File: src/rtl/gray_pkg.sv
// Shared types and constants for the Gray-code step monitor.
package gray_pkg;

    // Tracking FSM: IDLE has no reference sample, TRACK compares against one.
    typedef enum logic [0:0] {
        IDLE  = 1'b0,
        TRACK = 1'b1
    } state_e;

    // Default width of the saturating step-error counter.
    localparam int ERR_W = 8;

    // Default Gray/binary width.
    localparam int WIDTH_DEFAULT = 3;

endpackage

File: src/rtl/gray_to_bin.sv
// Combinational Gray-to-binary decoder, exact inverse of the upstream encoder.
module gray_to_bin #(
    parameter int width = 3
) (
    input  logic [width-1:0] grey_i,
    output logic [width-1:0] bin_o
);

    // bin[i] = bin[i+1] ^ grey[i] unrolls to the XOR of all Gray bits from
    // the MSB down to i.  Using the reduction form avoids a vector that
    // reads back its own bits.
    for (genvar i = 0; i < width; i++) begin : g_bit
        assign bin_o[i] = ^grey_i[width-1:i];
    end

endmodule

File: src/rtl/gray_monitor.sv
// Gray-code sample monitor: decodes each accepted sample, classifies the step
// from the previous sample (hold / legal +-1 / illegal jump), tracks the
// direction of the last legal step and counts illegal jumps with saturation.
module gray_monitor #(
    parameter int width = 3,
    parameter int ERR_W = gray_pkg::ERR_W
) (
    input  logic             clk,
    input  logic             rst_n,
    input  logic             clr,
    input  logic             grey_valid,
    input  logic [width-1:0] grey,
    output logic             bin_valid,
    output logic [width-1:0] bin_out,
    output logic             dir_up,
    output logic             hold,
    output logic             step_err,
    output logic [ERR_W-1:0] err_count,
    output logic             locked
);

    import gray_pkg::*;

    // Wide enough to hold a Hamming distance of up to 'width' bits.
    localparam int CNT_W = $clog2(width + 1);

    localparam logic [ERR_W-1:0] ERR_MAX  = {ERR_W{1'b1}};
    localparam logic [ERR_W-1:0] ERR_ONE  = {{(ERR_W-1){1'b0}}, 1'b1};
    localparam logic [width-1:0] BIN_ONE  = {{(width-1){1'b0}}, 1'b1};
    localparam logic [CNT_W-1:0] DIST_ZERO = {CNT_W{1'b0}};
    localparam logic [CNT_W-1:0] DIST_ONE  = {{(CNT_W-1){1'b0}}, 1'b1};

    // Full-width population count; the accumulator is sized for 'width' ones.
    function automatic logic [CNT_W-1:0] popcount(input logic [width-1:0] v);
        logic [CNT_W-1:0] c;
        c = {CNT_W{1'b0}};
        for (int i = 0; i < width; i++) begin
            c = c + {{(CNT_W-1){1'b0}}, v[i]};
        end
        return c;
    endfunction

    state_e             state_q,    state_d;
    logic [width-1:0]   ref_q,      ref_d;
    logic [width-1:0]   bin_q,      bin_d;
    logic               valid_q,    valid_d;
    logic               dir_up_q,   dir_up_d;
    logic               hold_q,     hold_d;
    logic               err_q,      err_d;
    logic [ERR_W-1:0]   cnt_q,      cnt_d;
    logic               locked_q,   locked_d;

    logic [width-1:0]   bin_s;
    logic [CNT_W-1:0]   dist_s;

    gray_to_bin #(
        .width (width)
    ) u_gray_to_bin (
        .grey_i (grey),
        .bin_o  (bin_s)
    );

    assign dist_s = popcount(grey ^ ref_q);

    // Next-state logic: clear wins over a sample; a sample in IDLE locks,
    // a sample in TRACK is classified by its distance from the reference.
    // bin_q always holds the decode of ref_q, so it serves as the reference bin.
    always_comb begin
        state_d  = state_q;
        ref_d    = ref_q;
        bin_d    = bin_q;
        valid_d  = 1'b0;
        dir_up_d = dir_up_q;
        hold_d   = 1'b0;
        err_d    = 1'b0;
        cnt_d    = cnt_q;

        if (clr) begin
            state_d = IDLE;
            cnt_d   = {ERR_W{1'b0}};
        end else if (grey_valid) begin
            valid_d = 1'b1;
            ref_d   = grey;
            bin_d   = bin_s;
            case (state_q)
                IDLE: begin
                    state_d = TRACK;
                end
                TRACK: begin
                    if (dist_s == DIST_ZERO) begin
                        hold_d = 1'b1;
                    end else if (dist_s == DIST_ONE) begin
                        // Wrap from all-ones to zero falls out of the modular add.
                        dir_up_d = (bin_s == (bin_q + BIN_ONE));
                    end else begin
                        err_d = 1'b1;
                        if (cnt_q != ERR_MAX) begin
                            cnt_d = cnt_q + ERR_ONE;
                        end else begin
                            cnt_d = cnt_q;
                        end
                    end
                end
                default: begin
                    state_d = IDLE;
                end
            endcase
        end else begin
            state_d = state_q;
        end

        locked_d = (state_d == TRACK);
    end

    // State and output registers; every output comes straight from a flop.
    always_ff @(posedge clk or negedge rst_n) begin
        if (!rst_n) begin
            state_q  <= IDLE;
            ref_q    <= {width{1'b0}};
            bin_q    <= {width{1'b0}};
            valid_q  <= 1'b0;
            dir_up_q <= 1'b1;
            hold_q   <= 1'b0;
            err_q    <= 1'b0;
            cnt_q    <= {ERR_W{1'b0}};
            locked_q <= 1'b0;
        end else begin
            state_q  <= state_d;
            ref_q    <= ref_d;
            bin_q    <= bin_d;
            valid_q  <= valid_d;
            dir_up_q <= dir_up_d;
            hold_q   <= hold_d;
            err_q    <= err_d;
            cnt_q    <= cnt_d;
            locked_q <= locked_d;
        end
    end

    assign bin_valid = valid_q;
    assign bin_out   = bin_q;
    assign dir_up    = dir_up_q;
    assign hold      = hold_q;
    assign step_err  = err_q;
    assign err_count = cnt_q;
    assign locked    = locked_q;

endmodule

File: config.mk
export PLATFORM = asap7
export DESIGN_NAME = gray_monitor
export DESIGN_NICKNAME = d
export VERILOG_FILES = /design/src/rtl/gray_pkg.sv /design/src/rtl/gray_to_bin.sv /design/src/rtl/gray_monitor.sv
export SDC_FILE = /design/constraint.sdc
export NUM_CORES = 1
export LEC_CHECK = 0
export BUFFER_PORTS_ARGS = -buffer_cell BUFx3_ASAP7_75t_R
export CAP_MARGIN = 20
export CORE_ASPECT_RATIO = 0.9
export CORE_MARGIN = 1
export CORE_UTILIZATION = 55
export CORNER = TC
export DETAILED_ROUTE_END_ITERATION = 6
export PLACE_DENSITY = 0.79
export SYNTH_ARGS = -nofsm -noshare
export SYNTH_HDL_FRONTEND = slang
export SYNTH_HIERARCHICAL = 1
export SYNTH_MINIMUM_KEEP_SIZE = 0
export SYNTH_SLANG_ARGS = --single-unit
File: constraint.sdc
# times in ps, capacitances in fF
create_clock -name clk -period 650 [get_ports clk]
set_clock_uncertainty 5 [all_clocks]
set_input_delay 130 -clock clk [delete_from_list [all_inputs] [get_ports clk]]
set_output_delay 130 -clock clk [all_outputs]
set_load 0.5 [all_outputs]
Yosys cells after proc, flatten, opt, wreduce, memory -nomap -nowiden
Cells that the tools add are included.
{ "classes": {"n_mux": 19, "magnitude_cmp": 0, "div_mod_pow": 0, "shift": 0, "multipliers": 0, "n_reduce_logical": 9, "bitwise_logic": 3, "n_eq_ne": 5, "add_sub_neg": 4} }
{ "ops": {"columns": ["op", "count"], "rows": [
  ["2-to-1 mux 8 bit", 6],
  ["2-to-1 mux 1 bit", 13],
  ["AND reduction 5 bit", 2],
  ["adder 8 x 1 -> 8 bit (second input constant)", 1],
  ["inequality test 8 bit (second input constant)", 1],
  ["nonzero test 2 bit", 3],
  ["inequality test 2 bit (second input constant)", 2],
  ["adder 3 x 1 -> 3 bit (second input constant)", 1],
  ["equality test 3 bit", 1],
  ["XOR reduction 3 bit", 1],
  ["XOR 3 bit", 1],
  ["adder 1 x 1 -> 2 bit", 1],
  ["adder 2 x 1 -> 2 bit", 1],
  ["equality test 2 x 1 -> 1 bit (second input constant)", 1],
  ["zero test 2 bit", 1],
  ["NOT 1 bit", 2],
  ["AND reduction 2 bit", 1],
  ["XOR reduction 2 bit", 1]
]} }
{ "totals": {"romBits": 0, "n_memories": 0, "latchBits": 0, "ram_bits": 0, "output_inout_bits": 16, "in_bits": 7, "ff_bits": 19} }

Depth between registers and ports, before layout
{ "depth": {"depth_word": 9, "depth_mapped": 6, "depth_no_buf": 6} }

By module
Netlist, hierarchy kept.
{ "modules_own_cells": {"columns": ["module", "n_inst", "area_each_um2", "seq_area_each_um2", "cells_per_inst"], "rows": [
  ["gray_monitor", 1, 16.942, 7.203, 119],
  ["gray_to_bin", 1, 0.408, 0.000, 3]
]} }

Worst setup path before layout
OpenSTA, ideal clock, no wires.
{ "synth_path": {"kind": "input to register", "from": "in grey[2]", "to": "reg dir_up_q, in the netlist dir_up", "setup_time_ps": 18.8, "t_arrival_ps": 280.8, "slack_ps": 345.4, "n_path_buf": 0, "required_ps": 626.2, "stages": 6, "path_cell_list": "XOR2x2 > XOR2x1 > AND2x2 > AO22x1 > AO21x1 > OA21x2"} }
{ "synth_between": {"word_cells_on_any_way": 9} }
{ "synth_rtl": {"columns": ["element", "line", "rtl"], "rows": [
  ["start: declaration", "gray_monitor.sv:12", "input logic [width-1:0] grey,"],
  ["XOR reduction 3 bit", "gray_to_bin.sv:13", "assign bin_o[i] = ^grey_i[width-1:i];"],
  ["net bin_s[0]", "gray_monitor.sv:53", "logic [width-1:0] bin_s;"],
  ["equality test 3 bit", "gray_monitor.sv:94", "dir_up_d = (bin_s == (bin_q + BIN_ONE));"],
  ["end signal: assignment", "gray_monitor.sv:132", "dir_up_q <= dir_up_d;"],
  ["end: declaration", "gray_monitor.sv:47", "logic dir_up_q, dir_up_d;"]
]} }
The timed path passes the listed nets, and every way through them passes these cells.
A chain may end at the register's enable or synchronous reset.

Worst setup path after layout
{ "layout_path": {"from": "reg cnt_q[4], in the netlist err_count[4]", "to": "out err_count[4]"} }
{ "layout_rtl": {"columns": ["element", "line", "rtl"], "rows": [
  ["start: declaration", "gray_monitor.sv:50", "logic [ERR_W-1:0] cnt_q, cnt_d;"],
  ["start signal: assignment", "gray_monitor.sv:125", "cnt_q <= {ERR_W{1'b0}};"],
  ["start signal: assignment", "gray_monitor.sv:135", "cnt_q <= cnt_d;"],
  ["end: declaration", "gray_monitor.sv:18", "output logic [ERR_W-1:0] err_count,"]
]} }
No word-level cell between the ends.

==> key figures <==
Worst setup path
  – Worst EP arrival: 184 ps
  – CP Launch Type: flop
  – WS Path Type: flop to primary output
  – Endpoint class of the critical path: primary output
  – Setup crit start: err_count[4]$_DFFE_PN0P_
  – Critical path peak fanout: 6
  – Worst reg2reg path startpoint: err_count[0]$_DFFE_PN0P_
  – Worst EP required: 515 ps

Clocking
  – Post-CTS setup buffer count: 0
  – Root buffer cell: BUFx2
  – Deepest clock path buffer count: 2
  – Latest clock arrival within the worst-skew pair: 46 ps
  – Hold Buf Count CTS: 0
  – H-tree levels: 1
  – Reg clk slew, reported paths: 33 ps
  – Inserted Clock Buffers: 3
  – CTS tree: built
  – Sink Count: 19
  – PostCTS Resize Cnt: 0

Min path
  – Worst hold path class: flop to flop
  – Hold Startpoint: err_count[7]$_DFFE_PN0P_

Synthesis
  – Post-synthesis adder-cell area fraction: 1.60%
  – Sequential share of the synthesized area: 41.5%
  – Synth async-reset ratio: 100%
  – Top cells by area, synth: DFFASRHQNx1 (42%), NOR2x1 (5.5%), XOR2x2 (5.5%), OR4x1 (4.7%), INVx1 (4.5%)
  – Largest area contributor in the netlist: DFFASRHQNx1
  – Post-synthesis compound-gate area fraction: 15.4%
  – #FFs+latches synth: 19
  – Mapped cell area: 17.4 µm²
  – Ys Warns: 33
  – Syn Inst Count: 122
  – Yosys cell types: 33
  – Syn Area/Cell: 0.142 µm²
  – Simple-gate share of the synthesized area: 25.2%
  – Largest family of logic cells by synthesized area: simple AND/OR/NAND/NOR gates
  – Synth Flop Type: DFFASRHQNx1
  – Xor/xnor cell area share of the yosys netlist: 9.33%
  – Share of Yosys cell area claimed by the top area cell type: 41.5%

Global routing
  – GR Util All Layers: 7.03%
  – Pin count of the biggest net entering global routing: 20
  – M3 Resource Use GR: 13.1%
  – First-pass GRT wire length: 512 µm
  – GRT Max-Usage Layer: M2
  – Vias in the first global route: 1131
  – Global-route congestion overflow total: 0
  – Global Route M4 Usage: 2.90%
  – M2 GRT Util: 16.5%

Pwr
  – Sw frac: 35.0%
  – Psw: 25.6 µW
  – LEAKAGE: 14.8 nW
  – Internal Pwr Total: 47.4 µW
  – Sequential Power Share: 40.9%
  – VDD IR max: 2430 µV
  – Clock power frac: 22.7%
  – Comb pwr share: 36.4%
  – Power per Cell Area: 3440 nW/µm²

Die
  – Core Box Area: 30.2 µm²
  – Top Ports: 23
  – Area of the die: 58.0 µm²
  – FP Rows: 19
  – Die height: 7.33 µm
  – Die W: 7.92 µm
  – Initial Util: 57.5%

Timing
  – Final hold violations: 0
  – Tcrit/Tclk final: 49.0%
  – FMAX: 3140 MHz
  – Slew HR: 77.0%
  – Min Tclk post-route: 319 ps
  – Worst Tran Pin Value: 73.7 ps
  – Finish-stage setup viols: 0
  – TNS Setup: 0 ps
  – RSZ-0062 raised after global routing: false
  – Max Transition Viols Final: 0
  – PnR worst setup slack: 331 ps

Flow run
  – Maxcap violations: 0

Place
  – Pre-CTS setup slack: 314 ps
  – Area post-placement: 20.9 µm²
  – Dpl hpwl: 237 µm
  – Number of I/O port buffers: 22
  – Final GP Congestion: 0.496

Finish
  – Post-layout util: 70.3%
  – Fraction of layout cells with a size suffix above 1: 35.0%
  – Fillers: 158
  – Area Growth Syn to Fin: 22.4%
  – Design area: 21.2 µm²
  – Ant diodes: 0
  – NumNets Final: 171
  – Most frequent cells in the layout: BUFx3 (22), DFFASRHQNx1 (19), TIEHIx1 (19)
  – Most common cell after layout, fill and taps aside: BUFx3

Routing
  – Iter 0 DRT Violations: 20
  – Avg Vias per Cell: 6.23
  – Vias: 1252
  – Final antenna-violating net count: 0
  – Final WL: 310 µm
  – First drt pass iteration count: 2
  – DR WL/cell: 1.54 µm
  – DRC errors left: 0

Outcome
  – Status: complete, no violations
[cells in the mapped netlist (2+ instances only)]
library cell,count
AND2x2,4
AND3x1,5
AND4x1,2
AO21x1,7
AO31x2,2
AO32x1,3
BUFx2,2
DFFASRHQNx1,19
INVx1,18
NAND2x1,4
NOR2x1,11
OA21x2,4
OA31x2,2
OR2x2,2
OR3x1,4
OR4x1,8
OR4x2,2
XNOR2x2,3
XOR2x2,6
[power by group through the flow]
stage / sequential (mW) / combinational, mW / clock, mW
detailed placement: 0.0307 / 0.0265 / 0
global placement: 0.0306 / 0.0262 / 0
global route: 0.0301 / 0.0278 / 0.0177
floorplan: 0.0304 / 0.0200 / 0
finish: 0.0299 / 0.0266 / 0.0166
CTS: 0.0299 / 0.0267 / 0.0171
[per-stage QoR]
| step | std cells | hold WS, ps | power (mW) |
|---|---|---|---|
| finish | 201 | 55.2 | 0.0730 |
| global route | 201 | 58.7 | 0.0756 |
| CTS | 201 | 56.3 | 0.0736 |
| detailed placement | 197 | 58.0 | 0.0572 |
| global placement | 197 | 55.6 | 0.0568 |
| floorplan | 140 | 53.0 | 0.0503 |
[sequential cells by signal (all words and copies together), names as in the netlist]
| register | count |
|---|---|
| err_count | 8 |
| ref_q | 3 |
| hold | 1 |
| dir_up | 1 |
| bin_valid | 1 |
| step_err | 1 |
| locked | 1 |
| bin_out | 3 |
[layer usage]
| metal | routed length (µm) | vias up |
|---|---|---|
| M3 | 141 | 76 |
| M6 | 0 | 0 |
| M1 | - | 478 |
| M5 | 12 | 0 |
| M2 | 124 | 681 |
| M4 | 31 | 17 |
| M7 | 0 | - |
[worst max-delay path, cell delays in order (launching register included)]
cell	delay, ps
DFFASRHQNx1	85
INVx1	29
BUFx3	23
[path summary, 6_finish.rpt]
check                      cells past startpoint                  endpoint  slack (ps)
hold / removal                                 1  err_count[7]$_DFFE_PN0P_          55
min in group asynchronous                      1  err_count[1]$_DFFE_PN0P_          75
setup reg to reg                               4  err_count[7]$_DFFE_PN0P_         372
setup / recovery                               2              err_count[4]         331
max in group asynchronous                      1        dir_up$_DFFE_PN1P_         523
hold reg to reg                                1  err_count[7]$_DFFE_PN0P_          55
[cell type report]
class                           count  area [µm²]  area share (%)
Tie cell                           19       0.831            3.91
Clock buffer                        4       0.292            1.37
Tap cell                           38        1.11            5.22
Sequential cell                    19        7.20            33.9
Multi-Input combinational cell     79        8.94            42.1
Timing Repair Buffer               22        1.92            9.07
Inverter                           20       0.933            4.40
[cells by family after synthesis]
kind of cell               after synthesis
DFF                                     19
other                                    1
AOI/OAI and AO/OA                       21
buffers and inverters                   23
and+or+nand+nor                         46
xor gates and xnor gates                10
adders and majority gates                2
Note: power is estimated with default switching activity, not from simulation.
